===== src/rtl/gf8_pkg.sv =====
// Shared types and constants for the GF(2^8) Itoh-Tsujii inversion controller.
// Holds the FSM state enum, the hard-wired addition-chain tables for M=8,
// the default reduction polynomial and a 4-bit carry-less multiply helper.
package gf8_pkg;

  localparam int unsigned GF_W      = 8;
  localparam int unsigned PROD_W    = 2 * GF_W - 1;
  localparam int unsigned SQ_W      = 2;
  localparam int unsigned STEP_W    = 3;
  localparam int unsigned CHAIN_LEN = 4;

  localparam logic [8:0] POLY_DEFAULT = 9'h11B;

  typedef enum logic [2:0] {
    IDLE,
    SQR,
    MUL,
    FSQ,
    DONE
  } state_e;

  // Chain 1-2-3-6-7: squarings before each multiply, and which multiplicand
  // (1 = saved intermediate b_sav, 0 = original operand a_r).
  localparam logic [SQ_W-1:0]      SQ_CNT [CHAIN_LEN] = '{2'd1, 2'd1, 2'd3, 2'd1};
  localparam logic [CHAIN_LEN-1:0] MUL_SEL            = 4'b0100;

  // Carry-less 4x4 multiply, 7-bit product.
  function automatic logic [6:0] clmul4(input logic [3:0] x, input logic [3:0] y);
    logic [6:0] r;
    r = '0;
    for (int i = 0; i < 4; i++) begin
      if (y[i]) r = r ^ (7'(x) << i);
    end
    return r;
  endfunction

endpackage


===== src/rtl/itoh_tsujii_inv_ctrl_if.sv =====
// Handshake bundle for the inversion controller.
// Input side: in_valid/in_ready/a. Output side: out_valid/out_ready/c. busy status.
// slave = controller view, master = operand source / result consumer view.
interface itoh_tsujii_inv_ctrl_if;
  logic       in_valid;
  logic       in_ready;
  logic [7:0] a;
  logic       out_valid;
  logic       out_ready;
  logic [7:0] c;
  logic       busy;

  modport slave  (input  in_valid, a, out_ready,
                  output in_ready, out_valid, c, busy);
  modport master (output in_valid, a, out_ready,
                  input  in_ready, out_valid, c, busy);
endinterface


===== src/rtl/gf8_mul.sv =====
// Combinational GF(2^8) multiplier: one-level Karatsuba carry-less product
// (15 bits) followed by reduction modulo POLY.
// Ports: x_i, y_i operands; p_o reduced product.
module gf8_mul
  import gf8_pkg::*;
#(
  parameter logic [8:0] POLY = POLY_DEFAULT
) (
  input  logic [GF_W-1:0] x_i,
  input  logic [GF_W-1:0] y_i,
  output logic [GF_W-1:0] p_o
);

  logic [6:0]        hi, lo, mid;
  logic [PROD_W-1:0] prod, red;

  always_comb begin
    hi   = clmul4(x_i[7:4], y_i[7:4]);
    lo   = clmul4(x_i[3:0], y_i[3:0]);
    // Karatsuba middle term: (xh+xl)(yh+yl) - hi - lo, all in GF(2)
    mid  = clmul4(x_i[7:4] ^ x_i[3:0], y_i[7:4] ^ y_i[3:0]) ^ hi ^ lo;
    prod = (PROD_W'(hi) << 8) ^ (PROD_W'(mid) << 4) ^ PROD_W'(lo);
    // Fold high bits down from the top, one polynomial shift per bit
    red  = prod;
    for (int i = PROD_W - 1; i >= GF_W; i--) begin
      if (red[i]) red = red ^ (PROD_W'(POLY) << (i - GF_W));
    end
    p_o  = red[GF_W-1:0];
  end

endmodule


===== src/rtl/itoh_tsujii_inv_ctrl.sv =====
// GF(2^8) inverse controller: a^-1 = a^254 via Itoh-Tsujii chain 1-2-3-6-7
// then one final squaring, sharing a single multiplier one op per cycle.
// Ports: clk, rst (sync, active-high); bus (slave) carries in_valid/in_ready/a,
// out_valid/out_ready/c and busy.
module itoh_tsujii_inv_ctrl
  import gf8_pkg::*;
#(
  parameter logic [8:0]  POLY = POLY_DEFAULT,
  parameter int unsigned M    = GF_W
) (
  input  logic                  clk,
  input  logic                  rst,
  itoh_tsujii_inv_ctrl_if.slave bus
);

  state_e            state_q, state_d;
  logic [M-1:0]      a_r_q, a_r_d;
  logic [M-1:0]      t_q, t_d;
  logic [M-1:0]      b_sav_q, b_sav_d;
  logic [M-1:0]      c_q, c_d;
  logic [STEP_W-1:0] step_q, step_d;
  logic [SQ_W-1:0]   sq_cnt_q, sq_cnt_d;
  logic              out_valid_q, out_valid_d;
  logic              in_ready_q, in_ready_d;
  logic              busy_q, busy_d;

  logic [M-1:0]      mul_y, mul_p;
  logic [STEP_W-1:0] step_nxt;

  gf8_mul #(.POLY(POLY)) u_mul (
    .x_i (t_q),
    .y_i (mul_y),
    .p_o (mul_p)
  );

  // State register
  always_ff @(posedge clk) begin
    if (rst) begin
      state_q     <= IDLE;
      a_r_q       <= '0;
      t_q         <= '0;
      b_sav_q     <= '0;
      c_q         <= '0;
      step_q      <= '0;
      sq_cnt_q    <= '0;
      out_valid_q <= 1'b0;
      in_ready_q  <= 1'b0;
      busy_q      <= 1'b0;
    end else begin
      state_q     <= state_d;
      a_r_q       <= a_r_d;
      t_q         <= t_d;
      b_sav_q     <= b_sav_d;
      c_q         <= c_d;
      step_q      <= step_d;
      sq_cnt_q    <= sq_cnt_d;
      out_valid_q <= out_valid_d;
      in_ready_q  <= in_ready_d;
      busy_q      <= busy_d;
    end
  end

  // Next-state, datapath mux and registered-output next values
  always_comb begin
    state_d     = state_q;
    a_r_d       = a_r_q;
    t_d         = t_q;
    b_sav_d     = b_sav_q;
    c_d         = c_q;
    step_d      = step_q;
    sq_cnt_d    = sq_cnt_q;
    out_valid_d = out_valid_q;
    step_nxt    = step_q + STEP_W'(1);
    mul_y       = t_q;

    if (state_q == MUL) begin
      mul_y = MUL_SEL[step_q[1:0]] ? b_sav_q : a_r_q;
    end

    unique case (state_q)
      IDLE: begin
        if (bus.in_valid && in_ready_q) begin
          a_r_d    = bus.a;
          t_d      = bus.a;
          b_sav_d  = bus.a;
          step_d   = '0;
          sq_cnt_d = SQ_CNT[0];
          state_d  = SQR;
        end
      end
      SQR: begin
        t_d      = mul_p;
        sq_cnt_d = sq_cnt_q - SQ_W'(1);
        if (sq_cnt_q == SQ_W'(1)) state_d = MUL;
      end
      MUL: begin
        t_d = mul_p;
        // Last chain entry done: t holds a^127, only the final square remains
        if (step_nxt == STEP_W'(CHAIN_LEN)) begin
          state_d = FSQ;
        end else begin
          step_d   = step_nxt;
          sq_cnt_d = SQ_CNT[step_nxt[1:0]];
          b_sav_d  = mul_p;
          state_d  = SQR;
        end
      end
      FSQ: begin
        c_d         = mul_p;
        out_valid_d = 1'b1;
        state_d     = DONE;
      end
      DONE: begin
        if (bus.out_ready) begin
          out_valid_d = 1'b0;
          state_d     = IDLE;
        end
      end
      default: state_d = IDLE;
    endcase

    in_ready_d = (state_d == IDLE);
    busy_d     = (state_d != IDLE);
  end

  assign bus.in_ready  = in_ready_q;
  assign bus.out_valid = out_valid_q;
  assign bus.c         = c_q;
  assign bus.busy      = busy_q;

endmodule


===== src/flat_wrapper.sv =====
// flat-port wrapper written by rule: the top's interface ports become plain ports
module itoh_tsujii_inv_ctrl_flat import gf8_pkg::*;
#(
  parameter logic [8:0]  POLY = POLY_DEFAULT,
  parameter int unsigned M    = GF_W
)
  (clk, rst, bus_in_valid, bus_a, bus_out_ready, bus_in_ready, bus_out_valid, bus_c, bus_busy);
  itoh_tsujii_inv_ctrl_if bus_i ();
  input  logic clk;
  input  logic rst;
  input wire logic [$bits(bus_i.in_valid)-1:0] bus_in_valid;
  input wire logic [$bits(bus_i.a)-1:0] bus_a;
  input wire logic [$bits(bus_i.out_ready)-1:0] bus_out_ready;
  output wire logic [$bits(bus_i.in_ready)-1:0] bus_in_ready;
  output wire logic [$bits(bus_i.out_valid)-1:0] bus_out_valid;
  output wire logic [$bits(bus_i.c)-1:0] bus_c;
  output wire logic [$bits(bus_i.busy)-1:0] bus_busy;
  assign bus_i.in_valid = bus_in_valid;
  assign bus_i.a = bus_a;
  assign bus_i.out_ready = bus_out_ready;
  assign bus_in_ready = bus_i.in_ready;
  assign bus_out_valid = bus_i.out_valid;
  assign bus_c = bus_i.c;
  assign bus_busy = bus_i.busy;
  itoh_tsujii_inv_ctrl #(.POLY(POLY), .M(M)) u_core (.clk(clk), .rst(rst), .bus(bus_i));
endmodule

===== config.mk =====
export PLATFORM = ihp-sg13g2
export DESIGN_NAME = itoh_tsujii_inv_ctrl_flat
export DESIGN_NICKNAME = d
export VERILOG_FILES = /design/src/rtl/gf8_pkg.sv /design/src/rtl/itoh_tsujii_inv_ctrl_if.sv /design/src/rtl/gf8_mul.sv /design/src/rtl/itoh_tsujii_inv_ctrl.sv /design/src/flat_wrapper.sv
export SDC_FILE = /design/constraint.sdc
export NUM_CORES = 1
export LEC_CHECK = 0
export BUFFER_PORTS_ARGS = -buffer_cell sg13g2_buf_4
export CORE_MARGIN = 18
export CORE_UTILIZATION = 30
export CTS_BUF_LIST = sg13g2_buf_8 sg13g2_buf_16
export DETAILED_ROUTE_END_ITERATION = 7
export MAX_ROUTING_LAYER = Metal4
export PLACE_DENSITY_LB_ADDON = 0.3
export SLEW_MARGIN = 10
export SYNTH_ARGS = -nofsm -noshare
export SYNTH_HDL_FRONTEND = slang
export SYNTH_HIERARCHICAL = 1
export SYNTH_SLANG_ARGS = --single-unit

===== constraint.sdc =====
create_clock -name clk -period 3.15 [get_ports clk]
set_input_delay 0.63 -clock clk [delete_from_list [all_inputs] [get_ports clk]]
set_output_delay 0.63 -clock clk [all_outputs]
set_load 0.05 [all_outputs]

==> results.toml, run 1 <==
[setup_path]
crit_fanout = 8
crit_path_frequent_cell = "xnor2_1"
worstPathRequired_ns = 3.21
path_cells = "nor2b_1 -> and2_1 -> a21oi_1 -> a21oi_1 -> xnor2_1 -> nand2b_1 -> xnor2_1 -> xnor2_1 -> xnor2_1 -> xnor2_1 -> xnor2_1 -> xnor2_1 -> nand3_1 -> nand4_1 -> and3_1"
timing.critical_path.buf_inv = 0
path_delay_family = "XOR/XNOR gates"
critPathSlowestCell = "nor2b_1"
path_depth = 15
startpoint_type = "flop"
cp-end-kind = "flop"
crit_type = "reg -> reg"
ff2ff_path_depth = 15
crit_arrival_ns = 2.80
slowest_delay_ns = 0.31

[floorplan]
die_height_um = 176
dieArea_mm2 = 0.0311
core-area_mm2 = 0.0190
die_w_um = 176
rows = 36
initial_core_util_pct = 31.0
n_tap_cell = 0
io_pins = 23

[drt]
dr.pass1.iters = 4
drt-vias-per-instance = 5.80
routed_wl_um = 11700
vias = 2832
drc = 0
drt-wirelength-per-cell_um = 24.0
ant_nets = 0
initialDrtViolationCount = 172

[timing]
maxSlewHeadroom_pct = 84.8
clock.fmax_mhz = 364
skew_ns = 0.00292
slew_violations = 0
period_minus_slack_ns = 2.74
hold_viol = 0
fin_crit_sh_pct = 87.1
rsz0062_at_grt = "false"
setup_tns_ns = 0
setup_violations = 0
worst_pin_slew_ns = 0.382
drv_fanout = 0

[clock_tree]
path_clk_slew_ns = 0.03
clock_path_buffers = 2
cts-resized-gates = 0
cts_setup_buffers = 0
cts_root_buffer = "buf_8"
cts_sinks = 43
htree_levels = 3
cts_tree = "done"
cts_made_buffers = 9
ctsHoldBuffers = 0
clkLatencyLatePin_ns = 0.18

[pwr]
power_leakage_uw = 0.788
power.total_uw = 1770
peakVddDrop_uv = 1620
power.density_mw_per_mm2 = 266

[synthesis]
ys_warn_count = 5
yosysUniqueCellTypes = 29
synth_top_area_cell = "dfrbpq_1"
synth_area_leaders = "dfrbpq_1 (36%), xnor2_1 (15%), nand2_1 (8.4%), a21oi_1 (6.3%), nor2_1 (4.3%)"
syn_inst = 405
seq_area_frac_synth_pct = 35.7
synth.top_cell.area_share_pct = 35.7
ys_ff_latch = 43
postSynthAreaPerCell_um2 = 14.6
netlist_area_mm2 = 0.00590

[global_route]
grt_max_degree = 9
grt_remaining_overflow = 0
first_global_vias = 2962
grt_pass1_wl_um = 19200
antenna_found_initial = 0
grt_usage_pct = 7.47

[final_layout]
final_common_cell = "nand2_1"
nFillCells = 1283
areaGrowthSynthToFinish_pct = 13.2
fin_nets = 497
antenna_cells = 0
layout_common_cells = "nand2_1 (68), xnor2_1 (59), dfrbpq_1 (43), tiehi (43), a21oi_1 (41)"
drive_gt1_share_pct = 9.84

[placement]
portBuffers = 22
dp_hpwl_um = 9480
routabilityCongestion = 0.595

[worst_hold_path]
min_path_cells = 2
hold_path_class = "reg -> reg"

[run]
drv_cap = 0

[run_status]
status = "finished, final reports clean"
==> per-layer routing <==
| layer | GRT usage [%] | vias to the layer above | routed length (µm) |
|---|---|---|---|
| Metal4 | 0.0292 | 0 | 332 |
| Metal1 | - | 1493 | - |
| Metal5 | - | - | 0 |
| Metal2 | 13.9 | 1283 | 6250 |
| Metal3 | 8.29 | 56 | 5140 |
==> per-stage QoR <==
stage / instance area, µm² / worst slack [ns] / util (%) / hold WS, ns / cells
detailed placement: 6440 / 0.445 / 33.9 / 0.296 / 474
global route: 6680 / 0.139 / 35.1 / 0.321 / 488
floorplan: 6200 / 0.860 / - / 0.274 / 447
CTS: 6680 / 0.416 / 35.1 / 0.304 / 488
finish: 6680 / 0.406 / 35.1 / 0.300 / 488
global placement: 6440 / 0.499 / 33.9 / 0.288 / 474
==> cell families (layout without fill, tap and decap cells) <==
logic type	after synthesis	in the layout	synth area share, %
compound gates	75	75	12.8
other cells	1	43	0.123
buf+inv	27	68	5.20
flops	43	43	35.7
simple gates	180	180	26.1
mux	9	9	2.77
xor+xnor	70	70	17.2
==> synth_stat cells <==
| master | number |
|---|---|
| nor2_2 | 5 |
| o21ai_1 | 13 |
| nand2b_1 | 8 |
| and2_1 | 13 |
| a21oi_1 | 41 |
| xor2_1 | 11 |
| xnor2_1 | 59 |
| buf_8 | 4 |
| buf_4 | 7 |
| mux2_1 | 9 |
| tiehi | 1 |
| inv_1 | 6 |
| dfrbpq_1 | 43 |
| nand2_1 | 68 |
| nor2_1 | 35 |
| or4_1 | 1 |
| buf_2 | 3 |
| a21o_1 | 13 |
| and3_1 | 8 |
| nand4_1 | 8 |
| nand3b_1 | 2 |
| a22oi_1 | 4 |
| nand3_1 | 10 |
| buf_1 | 7 |
| nor2b_1 | 5 |
| nor3_1 | 9 |
| nand2_2 | 5 |
| nor3_2 | 3 |
| a21oi_2 | 4 |
==> worst register-to-register path, delay by kind of cell (launching register included) <==
| kind | cells | stage delay [ns] |
|---|---|---|
| XOR/XNOR | 7 | 1.22 |
| AND/OR/NAND/NOR | 6 | 0.89 |
| AO/OA/AOI/OAI | 2 | 0.31 |
| flip-flops | 1 | 0.23 |
==> where the power goes <==
group	switching (µW)	internal [µW]
combinational	356	234
sequential	32.4	790
clock	146	215
total	534	1240
==> sequential cells by signal, summed over array words and instances (netlist names) <==
signal / cells
u_core/t_q: 8
u_core/bus.out_valid: 1
u_core/step_q: 3
u_core/sq_cnt_q: 2
u_core/b_sav_q: 8
u_core/state_q: 3
u_core/bus.busy: 1
u_core/a_r_q: 8
u_core/bus.c: 8
u_core/bus.in_ready: 1
==> final timing paths <==
check | slack (ns) | end | startpoint
worst min register to register | 0.30 | u_core/bus.c[1]$_SDFFE_PP0P_ | u_core/bus.c[1]$_SDFFE_PP0P_
worst max register to register | 0.41 | u_core/b_sav_q[4]$_SDFFE_PP0P_ | u_core/step_q[1]$_SDFFE_PP0P_
worst max-delay path | 0.41 | u_core/b_sav_q[4]$_SDFFE_PP0P_ | u_core/step_q[1]$_SDFFE_PP0P_
worst min-delay path | 0.30 | u_core/bus.c[1]$_SDFFE_PP0P_ | u_core/bus.c[1]$_SDFFE_PP0P_
==> final cells by class <==
type | count | area (µm²) | area share, %
multi-input combinational | 334 | 3480 | 52.1
sequential | 43 | 2110 | 31.5
timing repair buffer | 48 | 508 | 7.61
tie | 43 | 312 | 4.67
clock buffer | 9 | 212 | 3.18
inverter | 6 | 32.7 | 0.489
clock inverter | 5 | 27.2 | 0.408
(Power assumes the default switching activity.)
==> run 2: changes to the inputs <==
- ABC_AREA: unset -> 1
- CORE_ASPECT_RATIO: unset -> 0.75
==> run 2 against run 1 <==
- critical path depth is 4 higher
- synthesized area rose by 7.8%
- cell count rose by 21%
- clock-buffer cell count unchanged
- maximum frequency grew 5.1%
- register-to-register slack better by 0.13 ns
- hold slack got worse by 0.023 ns
- highest routed layer unchanged
==> results.toml, run 2 <==
[clock_tree]
clock_path_buffers = 2
cts_sinks = 43
cts_made_buffers = 9
cts_setup_buffers = 0
ctsHoldBuffers = 0
clkLatencyLatePin_ns = 0.17
cts_tree = "done"
htree_levels = 3
cts-resized-gates = 0
path_clk_slew_ns = 0.03
cts_root_buffer = "buf_8"

[timing]
fin_crit_sh_pct = 82.9
setup_tns_ns = 0
setup_violations = 0
clock.fmax_mhz = 383
worst_pin_slew_ns = 0.396
maxSlewHeadroom_pct = 84.2
slew_violations = 0
hold_viol = 0
holdWs_ns = 0.277
rsz0062_at_grt = "false"
skew_ns = 0.00350
period_minus_slack_ns = 2.61
drv_fanout = 0

[setup_path]
crit_path_frequent_cell = "nand2_1"
slowest_delay_ns = 0.33
cp-end-kind = "flop"
crit_arrival_ns = 2.65
timing.critical_path.buf_inv = 2
path_cells = "nor2_2 -> nand2_2 -> buf_1 -> a21oi_1 -> a22oi_1 -> nand2_1 -> xnor2_1 -> nand2_1 -> nand2_1 -> xnor2_1 -> nand2_1 -> nand2_1 -> xnor2_1 -> nand2_1 -> nand2_1 -> inv_1 -> o21ai_1 -> nor2_1 -> nor3_1"
critPathSlowestCell = "a22oi_1"
crit_fanout = 8
path_delay_family = "simple AND/OR/NAND/NOR gates"
worstPathRequired_ns = 3.19
crit_type = "reg -> reg"
startpoint_type = "flop"

[drt]
dr.pass1.iters = 4
routed_wl_um = 13300
wl_metal4_um = 371
ant_nets = 0
drc = 0
wl_metal3_um = 6940
vias = 3255
initialDrtViolationCount = 175
drt-metal2-wl_um = 6020
drt-wirelength-per-cell_um = 22.5
drt-vias-per-instance = 5.50

[synthesis]
synth.top_cell.area_share_pct = 33.1
synth_common_cells = "nand2_1 (134), xnor2_1 (56), inv_1 (54)"
seq_area_frac_synth_pct = 33.1
postSynthAreaPerCell_um2 = 12.5
yosysMostFrequentCell = "nand2_1"
ys_warn_count = 5
ys_ff_latch = 43
yosysUniqueCellTypes = 29
synth_area_leaders = "dfrbpq_1 (33%), nand2_1 (15%), xnor2_1 (13%), a21oi_1 (6.9%), o21ai_1 (4.9%)"
synth_top_area_cell = "dfrbpq_1"
netlist_area_mm2 = 0.00636
ys.flop_type = "dfrbpq_1"
syn_inst = 507

[floorplan]
io_pins = 23
core-area_mm2 = 0.0209
initial_core_util_pct = 30.4
die_height_um = 162
dieArea_mm2 = 0.0331
rows = 33
n_tap_cell = 0
die_w_um = 204

[pwr]
power.density_mw_per_mm2 = 260
power.total_uw = 1870
power_leakage_uw = 0.873
peakVddDrop_uv = 7410

[global_route]
first_global_vias = 3356
grt_max_degree = 9
grt_remaining_overflow = 0
grt_usage_pct = 7.72
grt_pass1_wl_um = 21000
antenna_found_initial = 0

[final_layout]
fin_nets = 601
drive_gt1_share_pct = 10.5
finalNonFillerCells = 592
areaGrowthSynthToFinish_pct = 13.2
layout_common_cells = "nand2_1 (134), inv_1 (59), xnor2_1 (56)"
final_util_pct = 34.4
antenna_cells = 0
final_common_cell = "nand2_1"

[worst_hold_path]
hold_path_class = "reg -> reg"

[placement]
portBuffers = 22
dp_cells = 578
dp_hpwl_um = 11100
routabilityCongestion = 0.636

[run]
drv_cap = 0

[run_status]
status = "finished, final reports clean"
[run 2: per-stage QoR]
step / cell area [µm²] / setup slack (ns)
final: 7190 / 0.538
after global placement: 6950 / 0.624
after CTS: 7190 / 0.526
after detailed placement: 6950 / 0.559
after floorplan: 6660 / 1.10
after global routing: 7190 / 0.160
[run 2: final timing paths]
path	endpoint	start	depth (start not counted)	slack (ns)
worst max-delay path	u_core/b_sav_q[4]$_SDFFE_PP0P_	u_core/state_q[2]$_SDFF_PP0_	19	0.54
worst min-delay path	u_core/step_q[2]$_SDFFE_PP0P_	u_core/step_q[2]$_SDFFE_PP0P_	2	0.28
worst max register to register	u_core/b_sav_q[4]$_SDFFE_PP0P_	u_core/state_q[2]$_SDFF_PP0_	19	0.54
worst min register to register	u_core/step_q[2]$_SDFFE_PP0P_	u_core/step_q[2]$_SDFFE_PP0P_	2	0.28
[run 2: cell families (layout without fill, tap and decap cells)]
logic type	Yosys count	after routing	synth area share, %
simple gates	229	229	29.1
compound gates	92	92	13.5
buf+inv	72	115	8.08
xor+xnor	70	70	16.0
flops	43	43	33.1
other cells	1	43	0.114
[run 2: where the power goes]
| group | total [µW] | switching, µW | internal, µW |
|---|---|---|---|
| registers | 832 | 37.7 | 794 |
| clock network | 360 | 145 | 215 |
| logic | 676 | 439 | 237 |
| total | 1870 | 621 | 1250 |
[run 2: routing by layer]
layer / global-route usage (%) / share of wire, %
Metal5: - / 0
Metal4: 0 / 2.8
Metal3: 10.3 / 52
Metal2: 12.1 / 45
[run 2: final cells by class]
cell class / count / area (µm²)
tie: 43 / 312
clock buffer: 9 / 212
multi-input combinational: 391 / 3730
fill: 1431 / 13700
clock inverter: 5 / 27.2
inverter: 56 / 319
sequential: 43 / 2110
timing repair buffer: 45 / 486
[run 2: worst reg2reg max path, stage delays in order, from the launching register on]
cell and delay (ns):
dfrbpq_1 0.27, nor2_2 0.11, nand2_2 0.09, buf_1 0.18, a21oi_1 0.08, a22oi_1 0.33, nand2_1 0.19, xnor2_1 0.14
nand2_1 0.05, nand2_1 0.13, xnor2_1 0.21, nand2_1 0.09, nand2_1 0.06, xnor2_1 0.09, nand2_1 0.06, nand2_1 0.06
inv_1 0.08, o21ai_1 0.12, nor2_1 0.06, nor3_1 0.08
==> run 3: changes to the inputs <==
- ABC_AREA: 1 -> 0
- clock period: 3.15 -> 2.2 ns (I/O delays scaled with it)
==> run 3 against run 2 <==
- the run now ends with setup timing unresolved
- via count decreased by 4.8%
- register-to-register slack got worse by 0.56 ns
- power is 58% higher
- sequential share of layout area down 1.2 points
- highest routed layer unchanged
==> results.toml, run 3 (synthesis results as in run 1) <==
[run_status]
status = "complete, but fails checks"
violations = "setup timing"

[timing]
holdWs_ns = 0.298
clock.fmax_mhz = 451
fin_crit_sh_pct = 101
setup_violations = 2
worst_slack_ns = -0.0197
rsz0062_at_grt = "true"
worst_pin_slew_ns = 0.384
skew_ns = 0.00582
drv_fanout = 0
slew_violations = 0
maxSlewHeadroom_pct = 84.7
hold_viol = 0
period_minus_slack_ns = 2.22

[drt]
ant_nets = 0
initialDrtViolationCount = 154
dr.pass1.iters = 4
drc = 0
routed_wl_um = 13100
vias = 3099
drt-wirelength-per-cell_um = 23.3
drt-vias-per-instance = 5.51

[floorplan]
io_pins = 23
dieArea_mm2 = 0.0312
initial_core_util_pct = 31.2
rows = 31
core-area_mm2 = 0.0189
n_tap_cell = 0
die_height_um = 157
die_w_um = 198

[setup_path]
ff2ff_path_depth = 18
r2r_end = "u_core/b_sav_q[4]$_SDFFE_PP0P_"
r2r_start = "u_core/state_q[2]$_SDFF_PP0_"
crit_fanout = 4
timing.critical_path.from = "u_core/state_q[2]$_SDFF_PP0_"
endpoint = "u_core/b_sav_q[4]$_SDFFE_PP0P_"
cp-end-kind = "flop"
crit_arrival_ns = 2.28
worstPathRequired_ns = 2.26
startpoint_type = "flop"
r2r_setup_slack_ns = -0.02
crit_type = "reg -> reg"

[global_route]
grt_remaining_overflow = 0
grt_usage_pct = 8.08
grt_util_metal2_pct = 13.1
use_metal3_pct = 10.3
antenna_found_initial = 0
busiest_layer = "Metal2"
grtUsagemetal4_pct = 0.0293
first_global_vias = 3178
grt_max_degree = 9
grt_pass1_wl_um = 20500

[clock_tree]
cts_root_buffer = "buf_8"
cts_made_buffers = 9
htree_levels = 3
clkLatencyLatePin_ns = 0.18
cts_tree = "done"
clock_path_buffers = 2
path_clk_slew_ns = 0.03
cts_sinks = 43

[final_layout]
nFillCells = 1224
final_common_cell = "buf_1"
drive_gt1_share_pct = 19.4
layout_common_cells = "buf_1 (73), nand2_1 (60), xnor2_1 (59)"
fin_nets = 571
areaGrowthSynthToFinish_pct = 27.0
antenna_cells = 0

[pwr]
power.density_mw_per_mm2 = 394
power.total_uw = 2960
power_leakage_uw = 0.744
peakVddDrop_uv = 5440

[worst_hold_path]
hold_path_class = "reg -> reg"

[placement]
routabilityCongestion = 0.622
portBuffers = 22
pre_cts_slack_ns = -0.0750
dp_hpwl_um = 10200

[run]
drv_cap = 0
-- run 3: cell count changes in the layout (fill, tap and decap cells not counted), sizes merged, moves of 7 or more --
cell,previous run,this run
o21ai,34,13
inv,61,11
and3,1,8
nand2,155,73
a21o,0,13
nand4,1,8
buf,54,131
and2,1,13
mux2,0,9
nor2,31,40
-- run 3: worst min path at each step --
stage               slack (ns)  depth (start not counted)                          start                             to
finish                    0.30                          2   u_core/a_r_q[4]$_SDFFE_PP0P_   u_core/a_r_q[4]$_SDFFE_PP0P_
global route              0.31                          2   u_core/a_r_q[4]$_SDFFE_PP0P_   u_core/a_r_q[4]$_SDFFE_PP0P_
CTS                       0.30                          2   u_core/a_r_q[4]$_SDFFE_PP0P_   u_core/a_r_q[4]$_SDFFE_PP0P_
detailed placement        0.29                          2   u_core/a_r_q[4]$_SDFFE_PP0P_   u_core/a_r_q[4]$_SDFFE_PP0P_
global placement          0.28                          2   u_core/a_r_q[2]$_SDFFE_PP0P_   u_core/a_r_q[2]$_SDFFE_PP0P_
floorplan                 0.27                          2  u_core/step_q[2]$_SDFFE_PP0P_  u_core/step_q[2]$_SDFFE_PP0P_
-- run 3: cell type report --
| type | instances | area [µm²] | area share, % |
|---|---|---|---|
| Clock inverter | 5 | 27.2 | 0.363 |
| Clock buffer | 9 | 212 | 2.83 |
| Timing Repair Buffer | 122 | 1160 | 15.5 |
| Multi-Input combinational cell | 334 | 3640 | 48.6 |
| Tie cell | 43 | 312 | 4.17 |
| Inverter | 6 | 32.7 | 0.436 |
| Sequential cell | 43 | 2110 | 28.1 |
-- run 3: critical path, stage by stage, from the launching register on --
cell and delay (ns):
dfrbpq_1 0.17, nand2b_1 0.10, nor2_2 0.12, buf_1 0.10
buf_2 0.09, nor2_2 0.03, a21oi_2 0.09, buf_2 0.10
nand2_2 0.05, xnor2_1 0.11, xnor2_1 0.12, xnor2_1 0.12
xnor2_1 0.13, xnor2_1 0.18, xnor2_1 0.14, xnor2_1 0.15
nand3_1 0.10, nand4_1 0.06, and3_1 0.13
-- run 3: per-stage QoR --
step | utilization, % | area (µm²) | instances | setup TNS [ns]
finish | 39.6 | 7490 | 562 | -0.0292
global route | 39.6 | 7490 | 562 | -2.42
CTS | 38.1 | 7190 | 548 | -0.0187
detailed placement | 36.1 | 6820 | 518 | -0.283
global placement | 36.1 | 6820 | 518 | -0.164
floorplan | - | 6220 | 447 | -0.138
-- run 3: per-layer routing --
layer | part of all wire, % | routed length, µm | vias up
Metal5 | 0 | 0 | -
Metal3 | 49 | 6460 | 62
Metal4 | 2.3 | 306 | 0
Metal1 | - | - | 1646
Metal2 | 48 | 6340 | 1391
-- run 3: timing repair --
item	in CTS	in global routing
setup endpoints to repair	9	24
setup buffers	16	22
hold buffers	0	0
resized for setup	7	40
pin swaps	11	43
-- run 3: where the power goes --
| part | total (µW) | switching, µW | internal, µW |
|---|---|---|---|
| Combinational | 1260 | 653 | 604 |
| Clock | 531 | 223 | 308 |
| Sequential | 1170 | 35.9 | 1130 |
| Total | 2960 | 912 | 2040 |
